## config.mk

```make
export PLATFORM = ihp-sg13g2
export DESIGN_NAME = phase_unwrap_flat
export DESIGN_NICKNAME = d
export VERILOG_FILES = /design/src/rtl/phase_unwrap_if.sv /design/src/rtl/phase_unwrap.sv /design/src/flat_wrapper.sv
export SDC_FILE = /design/constraint.sdc
export NUM_CORES = 1
export LEC_CHECK = 0
export ABC_CLOCK_PERIOD_IN_PS = 4600
export BUFFER_PORTS_ARGS = -buffer_cell sg13g2_buf_2
export CELL_PAD_IN_SITES_DETAIL_PLACEMENT = 1
export CELL_PAD_IN_SITES_GLOBAL_PLACEMENT = 2
export CORE_ASPECT_RATIO = 1.1
export CORE_UTILIZATION = 38
export DETAILED_ROUTE_END_ITERATION = 16
export HOLD_SLACK_MARGIN = 0.08
export MAX_ROUTING_LAYER = Metal4
export PLACE_DENSITY = 0.82
export REMOVE_ABC_BUFFERS = 1
export SLEW_MARGIN = 10
export SYNTH_ARGS = -nofsm -noshare
export SYNTH_HDL_FRONTEND = slang
export SYNTH_SLANG_ARGS = --single-unit
```

## constraint.sdc

```tcl
create_clock -name clk -period 4.6 [get_ports clk]
set_input_delay 0.92 -clock clk [delete_from_list [all_inputs] [get_ports clk]]
set_output_delay 0.92 -clock clk [all_outputs]
set_load 0.1 [all_outputs]
```

## src/rtl/phase_unwrap_if.sv

```systemverilog
// Phase stream interface between the atan stage and the unwrapper.
// The unwrapper takes one sample per clock and has no handshake.
interface phase_unwrap_if #(
    parameter int IN_W  = 12,
    parameter int OUT_W = 12
);
    logic signed [IN_W-1:0]  inphase;
    logic signed [OUT_W-1:0] outphase;

    modport master (output inphase, input  outphase);
    modport slave  (input  inphase, output outphase);
endinterface

```

## src/rtl/phase_unwrap.sv

```systemverilog
// Phase unwrapper: removes 2*PI jumps from a wrapped phase stream using a
// running offset, so the downstream FM discriminator sees a continuous phase.
module phase_unwrap #(
    parameter int IN_W  = 12,
    parameter int OUT_W = 12,
    parameter int PI    = 804
) (
    input  logic            clk,
    input  logic            rst_n,
    phase_unwrap_if.slave   bus
);
    localparam logic signed [IN_W:0]  PI_D   = (IN_W+1)'(PI);
    localparam logic        [OUT_W-1:0] TWO_PI = OUT_W'(2 * PI);

    typedef enum logic {ST_FIRST, ST_RUN} state_t;

    state_t                  r_state;
    logic signed [IN_W-1:0]  r_prev;
    logic        [OUT_W-1:0] r_offset;
    logic        [OUT_W-1:0] r_out;

    logic signed [IN_W:0]    w_d;
    logic        [OUT_W-1:0] w_k;
    logic        [OUT_W-1:0] w_in_ext;

    always_comb begin
        w_d      = (IN_W+1)'(bus.inphase) - (IN_W+1)'(r_prev);
        w_in_ext = OUT_W'(bus.inphase);
        w_k      = r_offset;
        // Strict compares: a jump of exactly PI is a legitimate step, not a wrap.
        if (r_state == ST_RUN) begin
            if (w_d > PI_D)
                w_k = r_offset - TWO_PI;
            else if (w_d < -PI_D)
                w_k = r_offset + TWO_PI;
        end
    end

    always_ff @(posedge clk or negedge rst_n) begin
        if (!rst_n) begin
            r_state  <= ST_FIRST;
            r_prev   <= '0;
            r_offset <= '0;
            r_out    <= '0;
        end else begin
            r_state  <= ST_RUN;
            r_prev   <= bus.inphase;
            r_offset <= w_k;
            r_out    <= w_in_ext + w_k;
        end
    end

    assign bus.outphase = r_out;

endmodule

```

## src/flat_wrapper.sv

```systemverilog
// flat-port wrapper written by rule: the top's interface ports become plain ports
module phase_unwrap_flat 
#(
    parameter int IN_W  = 12,
    parameter int OUT_W = 12,
    parameter int PI    = 804
)
  (clk, rst_n, bus_inphase, bus_outphase);
  phase_unwrap_if #(.IN_W(IN_W), .OUT_W(OUT_W)) bus_i ();
  input  logic clk;
  input  logic rst_n;
  input wire logic [$bits(bus_i.inphase)-1:0] bus_inphase;
  output wire logic [$bits(bus_i.outphase)-1:0] bus_outphase;
  assign bus_i.inphase = bus_inphase;
  assign bus_outphase = bus_i.outphase;
  phase_unwrap #(.IN_W(IN_W), .OUT_W(OUT_W), .PI(PI)) u_core (.clk(clk), .rst_n(rst_n), .bus(bus_i));
endmodule
```

# --- Word level (Yosys, flattened, before mapping) ---
# Index checks and enable logic that the tools add are counted.
op_classes:
  addsub: 4
  order_cmp: 2
  mux: 3
ops:
  columns: ["cell", "count"]
  rows:
  - ["12-bit two-way mux", 3]
  - ["13-bit by 11-bit > comparator with 1-bit output, second input constant", 1]
  - ["13-bit by 11-bit < comparator with 1-bit output, second input constant", 1]
  - ["12-bit by 12-bit subtractor with 13-bit output", 1]
  - ["12-bit by 11-bit adder with 12-bit output, second input constant", 1]
  - ["12-bit adder", 1]
  - ["12-bit by 11-bit subtractor with 12-bit output, second input constant", 1]
totals:
  ff_bits: 37
  in_bits: 14
  output_inout_bits: 12
  word_cells: 13

# --- Longest topological paths before layout ---
# Gate-level depths: netlist of the first run.
depth:
  ltp_word: 6
  depth_mapped: 19
  depth_no_buf: 17

# --- Worst setup path after synthesis of the first run ---
# OpenSTA, ideal clock, no wires.
synth_path:
  path_type: "input -> register"
  from: "input bus_inphase[1]"
  to: "register u_core.r_out[10] (netlist: u_core.bus.outphase[10])"
  setup_ps: 123
  t_arrival_ps: 3490
  required_ps: 4477
  path_slack_ps: 987
  cell_stages: 17
  path_buffers: 0
  cell_sequence: "nand2b_2 > a21o_1 > a221oi_1 > nor2_2 > o21ai_1 > nand4_1 > a221oi_1 > nor3_1 > o21ai_1 > and4_1 > a221oi_1 > and3_1 > a221oi_1 > o21ai_1 > nor4_2 > a21oi_1 > xnor2_1"
synth_between:
  elab_chain_cells: 6
  word_cells_on_any_way: 7
  classes_between: "2 x add/sub; 2 x order compare; 3 x mux"
synth_rtl:
  columns: ["item", "line", "text"]
  rows:
  - ["start, declared", "flat_wrapper.sv:12", "input wire logic [$bits(bus_i.inphase)-1:0] bus_inphase;"]
  - ["12-bit by 12-bit subtractor with 13-bit output", "phase_unwrap.sv:27", "w_d = (IN_W+1)'(bus.inphase) - (IN_W+1)'(r_prev);"]
  - ["13-bit by 11-bit < comparator with 1-bit output", "phase_unwrap.sv:34", "else if (w_d < -PI_D)"]
  - ["12-bit two-way mux", "phase_unwrap.sv:34", null]
  - ["12-bit two-way mux", "phase_unwrap.sv:32", "if (w_d > PI_D)"]
  - ["12-bit two-way mux", "phase_unwrap.sv:31", "if (r_state == ST_RUN) begin"]
  - ["12-bit adder (*)", "phase_unwrap.sv:49", "r_out <= w_in_ext + w_k;"]
  - ["end signal, assigned", "phase_unwrap.sv:49", null]
  - ["end, declared", "phase_unwrap.sv:20", "logic [OUT_W-1:0] r_out;"]
# Every way passes the cells marked *; elsewhere a longest branch is shown, timed or not.

# --- Final worst setup path of the first run ---
# Same ends and word-level chain as after synthesis.

==> results of run 1 <==
-- logic make-up (layout without fill, tap and decap cells) --
logic type	Yosys count	count (layout)	share of synthesized area [%]
simple gates	178	178	34.6
mux	2	2	0.765
flops	31	31	32.0
buf+inv	37	73	4.70
xor+xnor	31	31	9.48
compound gates	83	83	18.3
other cells	1	1	0.153
-- layer usage --
metal | up-vias | global-route usage, % | share of wire [%]
Metal5 | - | - | 0
Metal2 | 1253 | 16.5 | 52
Metal3 | 27 | 10.9 | 45
Metal1 | 1367 | - | -
Metal4 | 0 | 0 | 2.5
-- power breakdown --
| part | internal [mW] | switching [mW] |
|---|---|---|
| Sequential | 0.492 | 0.0343 |
| Clock | 0.0721 | 0.0672 |
| Combinational | 0.207 | 0.395 |
| Total | 0.772 | 0.497 |
-- through the flow --
| stage | hold WS, ns | cells |
|---|---|---|
| final | 0.301 | 399 |
| after global routing | 0.325 | 399 |
| after CTS | 0.311 | 399 |
| after detailed placement | 0.297 | 389 |
| after global placement | 0.292 | 389 |
| after floorplan | 0.272 | 352 |
-- flip-flops by register name (all words and copies together), names as in the netlist --
register             count
u_core.r_prev           12
u_core.bus.outphase      9
u_core.r_offset          9
u_core.r_state           1
-- how the worst max path moves through the flow --
stage / start / endpoint / slack [ns] / cells after the start
after floorplan: bus_inphase[1] / u_core.bus.outphase[10] / 0.98 / 17
after global placement: bus_inphase[2] / u_core.bus.outphase[11] / 0.48 / 18
after detailed placement: bus_inphase[1] / u_core.bus.outphase[10] / 0.37 / 18
after CTS: bus_inphase[1] / u_core.bus.outphase[10] / 0.60 / 18
after global routing: bus_inphase[1] / u_core.bus.outphase[11] / 0.24 / 18
final: bus_inphase[1] / u_core.bus.outphase[10] / 0.53 / 18
-- cell usage after synthesis, types with 2 or more instances --
master,count
nand2_1,32
dfrbpq_1,31
o21ai_1,30
nor2_1,29
inv_1,26
a21oi_1,25
xnor2_1,22
nor3_1,21
nand2b_1,20
nor2b_1,14
a221oi_1,13
and2_1,10
buf_1,10
a21o_1,9
nand3_1,9
xor2_1,9
nand4_1,8
nor4_1,7
a22oi_1,6
and3_1,5
and4_1,5
or2_1,5
nand3b_1,4
or3_1,4
mux2_1,2
nor4_2,2
-- cell type report --
cell class                      count  share of cell area [%]
Clock buffer                        9                    2.55
Clock inverter                      1                   0.106
Inverter                           26                    2.77
Multi-Input combinational cell    294                    58.6
Sequential cell                    31                    29.7
Tie cell                            1                   0.142
Timing Repair Buffer               37                    6.14
==> summary.md, run 1 <==
| Metric | Value |
|---|---|
| Status | `finished clean` |
| CP Class | `in2reg` |
| R2R Setup Slk | `1.06 ns` |
| RR Startpoint | `u_core.r_prev[1]` |
| Die span in x | `~140 um` |
| Finished Cell Area | `5110 um^2` |
| Yosys top cell area share | `32.0%` |
| CP cell instances | `buf_2, nand2b_2, a21o_1, a221oi_1, nor2_2, o21ai_1, nand4_1, a221oi_1, nor3_1, o21ai_1, and4_1, a221oi_1, and3_1, a221oi_1, o21ai_1, nor4_2, a21oi_1, xnor2_1` |
| Core Area | `12000 um^2` |
| Nets | `just over 400` |
| Crit. End Element | `register` |
| Peak supply drop | `0.00207 V` |
| Metal3 wire len | `roughly 4600 um` |
| Crit-path slowest cell | `a221oi_1` |
| Worst Path Arrival | `4.17 ns` |
| First-pass GRT wire length | `16700 um` |
| Util after Layout | `a little over two fifths` |
| GRT Util Overall | `9.30%` |
| Slew HR | `84.2%` |
| Metal2 wire length | `5290 um` |
| Worst Clk Skew | `0.00671 ns` |
| Diode count | `0` |
| Area delta synth->final | `7.76%` |
| WL/cell | `25.4 um` |
| Tmin final | `around 4.1 ns` |
| Register-to-Register Path Depth | `17` |
| Detail Route Antenna Nets | `0` |
| Cell Rows | `30` |
| Vias | `2647` |
| Initial Util | `39.5%` |
| Final hold violations | `0` |
| # IOs | `26` |
| Max Freq | `between 200 and 250 MHz` |
| Routed WL | `10100 um` |
| Max-Cap Viols | `0` |
| Largest net degree at the start of global routing | `9` |
| Fin. max-slew vios | `0` |
| Yosys warns | `1` |
| Placement Setup Slack | `0.367 ns` |
| Synth Register Bits | `31` |
| Ys flop type | `dfrbpq_1` |
| Vias in the first global route | `2811` |
| CP Launch Type | `input port` |
| Post-CTS Setup Bufs | `0` |
| Worst stage delay on the critical path | `0.37 ns` |
| Share of post-route cells with drive strength above 1 | `9.52%` |
| Die area | `21500 um^2` |
| RSZ-0062 raised after global routing | `no` |
| Most frequent cells in the layout | `nand2_1 (32), dfrbpq_1 (31), o21ai_1 (30)` |
| Finish-stage setup viols | `0` |
| Clk sinks | `31` |
| Worst Hold End | `u_core.r_offset[11]` |
| Register area share after synthesis | `32.0%` |
| Drt first-iter violations | `approximately 190` |
| CP delay by family, top | `compound AO/OA/AOI/OAI gates` |
| Number of gates resized after cts | `0` |
| Routed vias/inst | `6.63` |
| Buf+Inv Stages, Crit Path | `1` |
| Hold-critical path depth | `1` |
| Avg Cell Area, Syn | `13.1 um^2` |
| Hold crit path type | `reg2reg` |
| Tot Pwr | `1.27 mW` |
| Post-synthesis cell count | `363` |
| Multi-input logic area | `3000 um^2` |
| Cell Pwr Density | `between 200 and 250 nW/um^2` |
| Placed cell area | `4980 um^2` |
| DR WL Metal4 | `~260 um` |
| Max-fanout violation count | `0` |
| Final GP Congestion | `0.592` |
| GRT overflow | `0` |
| Final worst slack | `0.531 ns` |
| Cts hold-fix bufs | `0` |
| Total CTS buffers | `9` |
| CTS tree | `built` |
| Post-detail-place hpwl | `8250 um` |
| Reg2reg end | `u_core.bus.outphase[10]` |
| Setup TNS | `0 ns` |
| First-pass iteration count of the detailed router | `4` |
| Most common cell after layout, fill and taps aside | `nand2_1` |
| Synth Cell Area | `4750 um^2` |
| Critical path fanouts, max | `7` |
| Worst Path Required | `4.70 ns` |
| IO buf count | `25` |
| Synth top area cells | `dfrbpq_1 (32%), xnor2_1 (6.7%), o21ai_1 (5.7%)` |
| Post-synth top area cell | `dfrbpq_1` |
| Clock Latency Late Sink | `about 0.22 ns` |
| Filler cells | `910` |
| Worst hold start | `u_core.r_offset[11]` |
| Root Buffer | `buf_4` |
| Deepest clock path buffer count | `2` |
| Final worst path period share | `slightly below 90%` |
| H-tree depth | `3` |
| Worst-Margin Slew | `~0.39 ns` |
| Yosys cell types | `31` |
| Tapcells | `0` |
| Initial antenna violation count | `0` |
| Cell mode on critical path | `a221oi_1` |
| Reg area | `1520 um^2` |
| Clock-pin slew on the worst setup and hold paths | `0.04 ns` |
| Pleak | `a little over 400 nW` |
| Die height | `152 um` |
| DRC viols | `0` |
(Power assumes the default switching activity.)
==> run 2: changes to the inputs <==
--- a/config.mk
+++ b/config.mk
@@ -7,6 +7,7 @@
 export LEC_CHECK = 0
 export ABC_CLOCK_PERIOD_IN_PS = 4600
 export BUFFER_PORTS_ARGS = -buffer_cell sg13g2_buf_2
+export CAP_MARGIN = 20
 export CELL_PAD_IN_SITES_DETAIL_PLACEMENT = 1
 export CELL_PAD_IN_SITES_GLOBAL_PLACEMENT = 2
 export CORE_ASPECT_RATIO = 1.1
@@ -15,7 +16,6 @@
 export HOLD_SLACK_MARGIN = 0.08
 export MAX_ROUTING_LAYER = Metal4
 export PLACE_DENSITY = 0.82
-export REMOVE_ABC_BUFFERS = 1
 export SLEW_MARGIN = 10
 export SYNTH_ARGS = -nofsm -noshare
 export SYNTH_HDL_FRONTEND = slang
==> summary.md, run 2 (synthesis results as in run 1) <==
| Metric | Value |
|---|---|
| Status | `finished clean (unchanged)` |
| GR Util Metal4 | `0% (unchanged)` |
| Routed WL | `10700 um (was 10100 um)` |
| Vias in the first global route | `2797 (was 2811)` |
| Worst Clk Skew | `0.00816 ns (was 0.00671 ns)` |
| Hold crit path type | `reg2reg (unchanged)` |
| # IOs | `26 (unchanged)` |
| Placed cell area | `4970 um^2 (was 4980 um^2)` |
| Tapcells | `0 (unchanged)` |
| Finished Cell Area | `5110 um^2 (about the same)` |
| Final GP Congestion | `0.597 (was 0.592)` |
| Die span in x | `142 um (unchanged)` |
| Initial Util | `39.5% (unchanged)` |
| Clk sinks | `31 (unchanged)` |
| Most frequent cells in the layout | `nand2_1 (32), dfrbpq_1 (31), o21ai_1 (30) (unchanged)` |
| Top reg by flops | `u_core.r_prev (unchanged)` |
| Number of gates resized after cts | `0 (unchanged)` |
| Total CTS buffers | `9 (unchanged)` |
| Placement Setup Slack | `0.323 ns (was 0.367 ns)` |
| Routed vias/inst | `6.67 (was 6.63)` |
| Cell Rows | `30 (unchanged)` |
| Core Area | `12000 um^2 (unchanged)` |
| Metal3 Resource Use GR | `10.8% (was 10.9%)` |
| Clock Latency Late Sink | `0.23 ns (was 0.22 ns)` |
| CP Launch Type | `input port (unchanged)` |
| First-pass GRT wire length | `17100 um (was 16700 um)` |
| Root Buffer | `buf_4 (unchanged)` |
| RSZ-0062 raised after global routing | `no (unchanged)` |
| CP cell instances | `buf_2, nand2b_2, a21o_1, a221oi_1, nor2_2, o21ai_1, nand4_1, a221oi_1, nor3_1, o21ai_1, and4_1, a221oi_1, and3_1, a221oi_1, o21ai_1, nor4_2, a21oi_1, xnor2_1 (unchanged)` |
| Detail Route Antenna Nets | `0 (unchanged)` |
| GRT Util Overall | `9.58% (was 9.30%)` |
| H-tree depth | `3 (unchanged)` |
| Max reg flops | `12 (unchanged)` |
| Max-fanout violation count | `0 (unchanged)` |
| Max-Cap Viols | `0 (unchanged)` |
| Diode count | `0 (unchanged)` |
| Syn nets | `about 380` |
| Grt peak-use layer | `Metal2 (unchanged)` |
| Tmin final | `4.10 ns (was 4.07 ns)` |
| Post-CTS Setup Bufs | `0 (unchanged)` |
| Die area | `21500 um^2 (unchanged)` |
| Worst Path Arrival | `4.21 ns (was 4.17 ns)` |
| Critical path fanouts, max | `7 (unchanged)` |
| WL/cell | `26.9 um (was 25.4 um)` |
| Largest net degree at the start of global routing | `9 (unchanged)` |
| Die height | `152 um (unchanged)` |
| Worst Path Required | `4.71 ns (was 4.70 ns)` |
| Fin. max-slew vios | `0 (unchanged)` |
| Most common cell after layout, fill and taps aside | `nand2_1 (unchanged)` |
| Pleak | `413 nW (was 411 nW)` |
| Buf+Inv Stages, Crit Path | `1 (unchanged)` |
| Area delta synth->final | `7.61% (was 7.76%)` |
| DRC viols | `0 (unchanged)` |
| GRT overflow | `0 (unchanged)` |
| Worst stage delay on the critical path | `0.38 ns (was 0.37 ns)` |
| Worst-Margin Slew | `0.410 ns (was 0.395 ns)` |
| Crit-path slowest cell | `a221oi_1 (unchanged)` |
| Initial antenna violation count | `0 (unchanged)` |
| Clock-pin slew on the worst setup and hold paths | `0.04 ns (about the same)` |
| First-pass iteration count of the detailed router | `4 (unchanged)` |
| Cell Pwr Density | `250 nW/um^2 (was 248 nW/um^2)` |
| Vias | `2656 (was 2647)` |
| Setup TNS | `0 ns (unchanged)` |
| CTS tree | `built (unchanged)` |
| Post-detail-place hpwl | `8490 um (was 8250 um)` |
| Cts hold-fix bufs | `0 (unchanged)` |
| CP Class | `in2reg (unchanged)` |
| Max Freq | `244 MHz (was 246 MHz)` |
| Final worst path period share | `89.1% (was 88.5%)` |
| Hold-critical path depth | `1 (unchanged)` |
| CP delay by family, top | `compound AO/OA/AOI/OAI gates (unchanged)` |
| Metal2 Resource Use GR | `17.7% (was 16.5%)` |
| Slew HR | `83.7% (was 84.2%)` |
| Final worst slack | `0.504 ns (was 0.531 ns)` |
| Crit. End Element | `register (unchanged)` |
| Cell mode on critical path | `a221oi_1 (unchanged)` |
| Nets | `413 (was 414)` |
| Share of post-route cells with drive strength above 1 | `9.55% (was 9.52%)` |
| Final hold violations | `0 (unchanged)` |
| Levels on crit path | `18 (unchanged)` |
| IO buf count | `25 (unchanged)` |
| Finish-stage setup viols | `0 (unchanged)` |
| Register-to-Register Path Depth | `17 (unchanged)` |
| Drt first-iter violations | `236 (was 185)` |
| Peak supply drop | `0.00277 V (was 0.00207 V)` |
| Deepest clock path buffer count | `2 (unchanged)` |
run 2: changes by cell type in the layout (fill, tap and decap cells not counted), sizes merged:
cell  previous run  this run
buf             46        45
run 2: power breakdown:
group          total [mW]  switching, mW  internal (mW)
combinational       0.602          0.396          0.205
sequential          0.529         0.0368          0.492
clock               0.145         0.0727         0.0722
run 2: layer usage:
metal	vias up	wire length, um
Metal1	1369	-
Metal2	1257	5850
Metal3	30	4710
Metal4	0	127
Metal5	-	0
run 2: final cells by class:
cell class	count	area (um^2)
fillers	913	6920
multi-input cells	294	3000
flip-flops and latches	31	1520
repair buffers	36	307
inverters	26	142
clock buffers	9	131
tie cells	1	7.26
clock inverters	1	5.44
run 2: path summary, 6_finish.rpt:
check | startpoint | endpoint | slack [ns]
max | bus_inphase[1] | u_core.bus.outphase[10] | 0.50
min | u_core.r_offset[11] | u_core.r_offset[11] | 0.30
max reg2reg | u_core.r_prev[1] | u_core.bus.outphase[10] | 1.01
min reg2reg | u_core.r_offset[11] | u_core.r_offset[11] | 0.30
max in group asynchronous | rst_n | u_core.r_prev[6] | 3.13
min in group asynchronous | rst_n | u_core.r_offset[4] | 0.91
run 2: metrics by stage:
step                util [%]  hold WS (ns)  total power, mW  cells
finish                  42.5         0.299             1.28    398
detailed placement      41.3         0.291             1.14    388
global route            42.5         0.329             1.36    398
CTS                     42.5         0.303             1.29    398
floorplan                  -         0.272             1.00    363
global placement        41.3         0.288             1.13    388
==> run 3: changes to the inputs <==
--- a/config.mk
+++ b/config.mk
@@ -5,18 +5,20 @@
 export SDC_FILE = /design/constraint.sdc
 export NUM_CORES = 1
 export LEC_CHECK = 0
+export ABC_AREA = 1
 export ABC_CLOCK_PERIOD_IN_PS = 4600
 export BUFFER_PORTS_ARGS = -buffer_cell sg13g2_buf_2
 export CAP_MARGIN = 20
 export CELL_PAD_IN_SITES_DETAIL_PLACEMENT = 1
 export CELL_PAD_IN_SITES_GLOBAL_PLACEMENT = 2
 export CORE_ASPECT_RATIO = 1.1
-export CORE_UTILIZATION = 38
+export CORE_MARGIN = 35
+export CORE_UTILIZATION = 37
 export DETAILED_ROUTE_END_ITERATION = 16
 export HOLD_SLACK_MARGIN = 0.08
 export MAX_ROUTING_LAYER = Metal4
-export PLACE_DENSITY = 0.82
-export SLEW_MARGIN = 10
+export PLACE_DENSITY = 0.81
+export SLEW_MARGIN = 20
 export SYNTH_ARGS = -nofsm -noshare
 export SYNTH_HDL_FRONTEND = slang
 export SYNTH_SLANG_ARGS = --single-unit
==> summary.md, run 3 <==
| Metric | Value |
|---|---|
| Cell mode on critical path | `nand2_2 (was a221oi_1)` |
| CTS tree | `built (unchanged)` |
| WL/cell | `22.6 um (was 26.9 um)` |
| Diode count | `0 (unchanged)` |
| Pleak | `321 nW (was 413 nW)` |
| Top reg by flops | `u_core.r_prev (unchanged)` |
| Die area | `28400 um^2 (was 21500 um^2)` |
| Most frequent cells in the layout | `nand2_1 (56), inv_1 (37), dfrbpq_1 (31) (was nand2_1 (32), dfrbpq_1 (31), o21ai_1 (30))` |
| Syn nets | `274 (was 377)` |
| CP Launch Type | `input port (unchanged)` |
| Worst Clk Skew | `0.00243 ns (was 0.00816 ns)` |
| Cts hold-fix bufs | `0 (unchanged)` |
| Crit-path slowest cell | `xnor2_1 (was a221oi_1)` |
| Max reg flops | `12 (unchanged)` |
| Peak supply drop | `0.00420 V (was 0.00277 V)` |
| Share of post-route cells with drive strength above 1 | `19.6% (was 9.55%)` |
| Detail Route Antenna Nets | `0 (unchanged)` |
| Vias | `1597 (was 2656)` |
| R2R Setup Slk | `1.67 ns (was 1.01 ns)` |
| Worst Path Required | `4.71 ns (about the same)` |
| Tot Pwr | `1.13 mW (was 1.28 mW)` |
| Total CTS buffers | `9 (unchanged)` |
| Yosys cell types | `25 (was 31)` |
| First-pass iteration count of the detailed router | `4 (unchanged)` |
| RSZ-0062 raised after global routing | `no (unchanged)` |
| Metal3 wire len | `2720 um (was 4710 um)` |
| Filler cells | `667 (was 913)` |
| Most common cell after layout, fill and taps aside | `nand2_1 (unchanged)` |
| Initial Util | `38.9% (was 39.5%)` |
| Internal power | `705 uW (was 770 uW)` |
| Drt first-iter violations | `69 (was 236)` |
| IO buf count | `25 (unchanged)` |
| Deepest clock path buffer count | `2 (unchanged)` |
| Comb pwr share | `42.9% (was 47.2%)` |
| Register area share after synthesis | `42.4% (was 32.0%)` |
| Worst-Margin Slew | `0.251 ns (was 0.410 ns)` |
| Final hold violations | `0 (unchanged)` |
| Finish-stage setup viols | `0 (unchanged)` |
| Routed vias/inst | `5.40 (was 6.67)` |
| H-tree depth | `3 (unchanged)` |
| Yosys top cell area share | `42.4% (was 32.0%)` |
| Initial antenna violation count | `0 (unchanged)` |
| Critical path fanouts, max | `8 (was 7)` |
| Tapcells | `0 (unchanged)` |
| Final GP Congestion | `0.586 (was 0.597)` |
| CP Class | `in2reg (unchanged)` |
| Root Buffer | `buf_4 (unchanged)` |
| Cell Pwr Density | `286 nW/um^2 (was 250 nW/um^2)` |
| First-pass GRT wire length | `10800 um (was 17100 um)` |
| Max-Cap Viols | `0 (unchanged)` |
| Yosys warns | `1 (unchanged)` |
| # IOs | `26 (unchanged)` |
| Routed WL | `6690 um (was 10700 um)` |
| Die height | `173 um (was 152 um)` |
| Clk sinks | `31 (unchanged)` |
| Synth top area cells | `dfrbpq_1 (42%), nand2_1 (11%), xnor2_1 (9.3%) (was dfrbpq_1 (32%), xnor2_1 (6.7%), o21ai_1 (5.7%))` |
| Avg Cell Area, Syn | `13.8 um^2 (was 13.1 um^2)` |
| NetSw | `426 uW (was 506 uW)` |
| Worst stage delay on the critical path | `0.18 ns (was 0.38 ns)` |
| Ys flop type | `dfrbpq_1 (unchanged)` |
| Nets | `311 (was 413)` |
| Hold crit path type | `reg2reg (unchanged)` |
| Reg power frac | `45.1% (was 41.4%)` |
| GRT Util Overall | `4.72% (was 9.58%)` |
| Clock Latency Late Sink | `0.22 ns (was 0.23 ns)` |
| Post-synth top area cell | `dfrbpq_1 (unchanged)` |
| GRT overflow | `0 (unchanged)` |
| Synth Cell Area | `3580 um^2 (was 4750 um^2)` |
| Status | `finished clean (unchanged)` |
| Core Area | `9200 um^2 (was 12000 um^2)` |
| Setup TNS | `0 ns (unchanged)` |
| DR WL Metal4 | `23 um (was 127 um)` |
| Worst Path Arrival | `3.58 ns (was 4.21 ns)` |
| Top-count cell post-synth | `nand2_1 (unchanged)` |
| Max-fanout violation count | `0 (unchanged)` |
| Post-synth top cells | `nand2_1 (56), inv_1 (36), dfrbpq_1 (31) (was nand2_1 (32), dfrbpq_1 (31), o21ai_1 (30))` |
| Post-CTS Setup Bufs | `0 (unchanged)` |
| Die span in x | `164 um (was 142 um)` |
| Largest net degree at the start of global routing | `9 (unchanged)` |
| Area delta synth->final | `10.3% (was 7.61%)` |
| Post-synthesis cell count | `260 (was 363)` |
| Slew HR | `90.0% (was 83.7%)` |
| Number of gates resized after cts | `0 (unchanged)` |
| Fin. max-slew vios | `0 (unchanged)` |
| Metal2 wire length | `3950 um (was 5850 um)` |
| Tmin final | `3.47 ns (was 4.10 ns)` |
| Clock-pin slew on the worst setup and hold paths | `0.04 ns (about the same)` |
| Final worst path period share | `75.5% (was 89.1%)` |
| Util after Layout | `42.9% (was 42.5%)` |
| Cell Rows | `26 (was 30)` |
| Max Freq | `288 MHz (was 244 MHz)` |
| Clock share of power | `12.1% (was 11.4%)` |
| Vias in the first global route | `1727 (was 2797)` |
| Post-detail-place hpwl | `5560 um (was 8490 um)` |
| Crit. End Element | `register (unchanged)` |
| Switch share | `37.6% (was 39.6%)` |
| Synth Register Bits | `31 (unchanged)` |
| DRC viols | `0 (unchanged)` |
run 3: changes by cell type after synthesis, sizes merged, moves of 9 or more:
cell,change
nor4,-9
inv,+12
o21ai,-19
nand3,+11
nand2b,-12
and2,-10
nand2,+39
a221oi,-13
nor3,-17
a21oi,-14
nor2,-18
run 3: per-stage QoR:
step | cell area, um^2 | hold WS [ns] | cells | setup WS (ns)
after CTS | 3950 | 0.333 | 296 | 1.09
after floorplan | 3580 | 0.281 | 260 | 1.43
after global routing | 3950 | 0.372 | 296 | 0.692
after detailed placement | 3810 | 0.320 | 286 | 0.867
final | 3950 | 0.323 | 296 | 1.13
after global placement | 3810 | 0.322 | 286 | 0.959
run 3: logic make-up (layout without fill, tap and decap cells):
kind of cell / after synthesis / after routing / synth area share [%]
AOI/OAI and AO/OA: 26 / 26 / 7.14
xor gates and xnor gates: 31 / 31 / 12.6
buffers and inverters: 41 / 77 / 6.59
DFF: 31 / 31 / 42.4
other: 1 / 1 / 0.203
and+or+nand+nor: 130 / 130 / 31.1
run 3: area by class of cell:
class / instances / area (um^2) / share of cell area (%)
Multi-Input combinational cell: 187 / 1820 / 46.0
Inverter: 38 / 214 / 5.42
Sequential cell: 31 / 1520 / 38.4
Clock buffer: 9 / 131 / 3.31
Tie cell: 1 / 7.26 / 0.184
Clock inverter: 1 / 5.44 / 0.138
Timing Repair Buffer: 29 / 256 / 6.48
run 3: worst max-delay path, delay by kind of cell:
family | cells | cell delay (ns)
AND/OR/NAND/NOR | 30 | 2.03
buffers and inverters | 1 | 0.06
XOR/XNOR | 1 | 0.18
AO/OA/AOI/OAI | 3 | 0.38
run 3: per-layer routing:
metal / part of all wire (%) / track usage (%) / vias to the layer above
Metal1: - / - / 906
Metal2: 59 / 8.91 / 685
Metal5: 0 / - / -
Metal3: 41 / 5.14 / 6
Metal4: 0.34 / 0 / 0
run 3: path summary, 6_finish.rpt:
| path | from | end | cells past startpoint |
|---|---|---|---|
| max | bus_inphase[1] | u_core.bus.outphase[11] | 35 |
| min | u_core.r_offset[11] | u_core.r_offset[11] | 1 |
| max reg2reg | u_core.r_prev[1] | u_core.bus.outphase[11] | 35 |
| min reg2reg | u_core.r_offset[11] | u_core.r_offset[11] | 1 |
| max in group asynchronous | rst_n | u_core.r_prev[2] | 3 |
| min in group asynchronous | rst_n | u_core.r_prev[8] | 1 |
run 3: power groups by stage:
stage / Combinational (mW) / Sequential, mW / Clock [mW]
2_1_floorplan: 0.256 / 0.644 / 0
3_3_place_gp: 0.483 / 0.513 / 0
3_5_place_dp: 0.494 / 0.514 / 0
4_1_cts: 0.496 / 0.511 / 0.142
5_1_grt: 0.538 / 0.515 / 0.154
6_report: 0.485 / 0.510 / 0.137
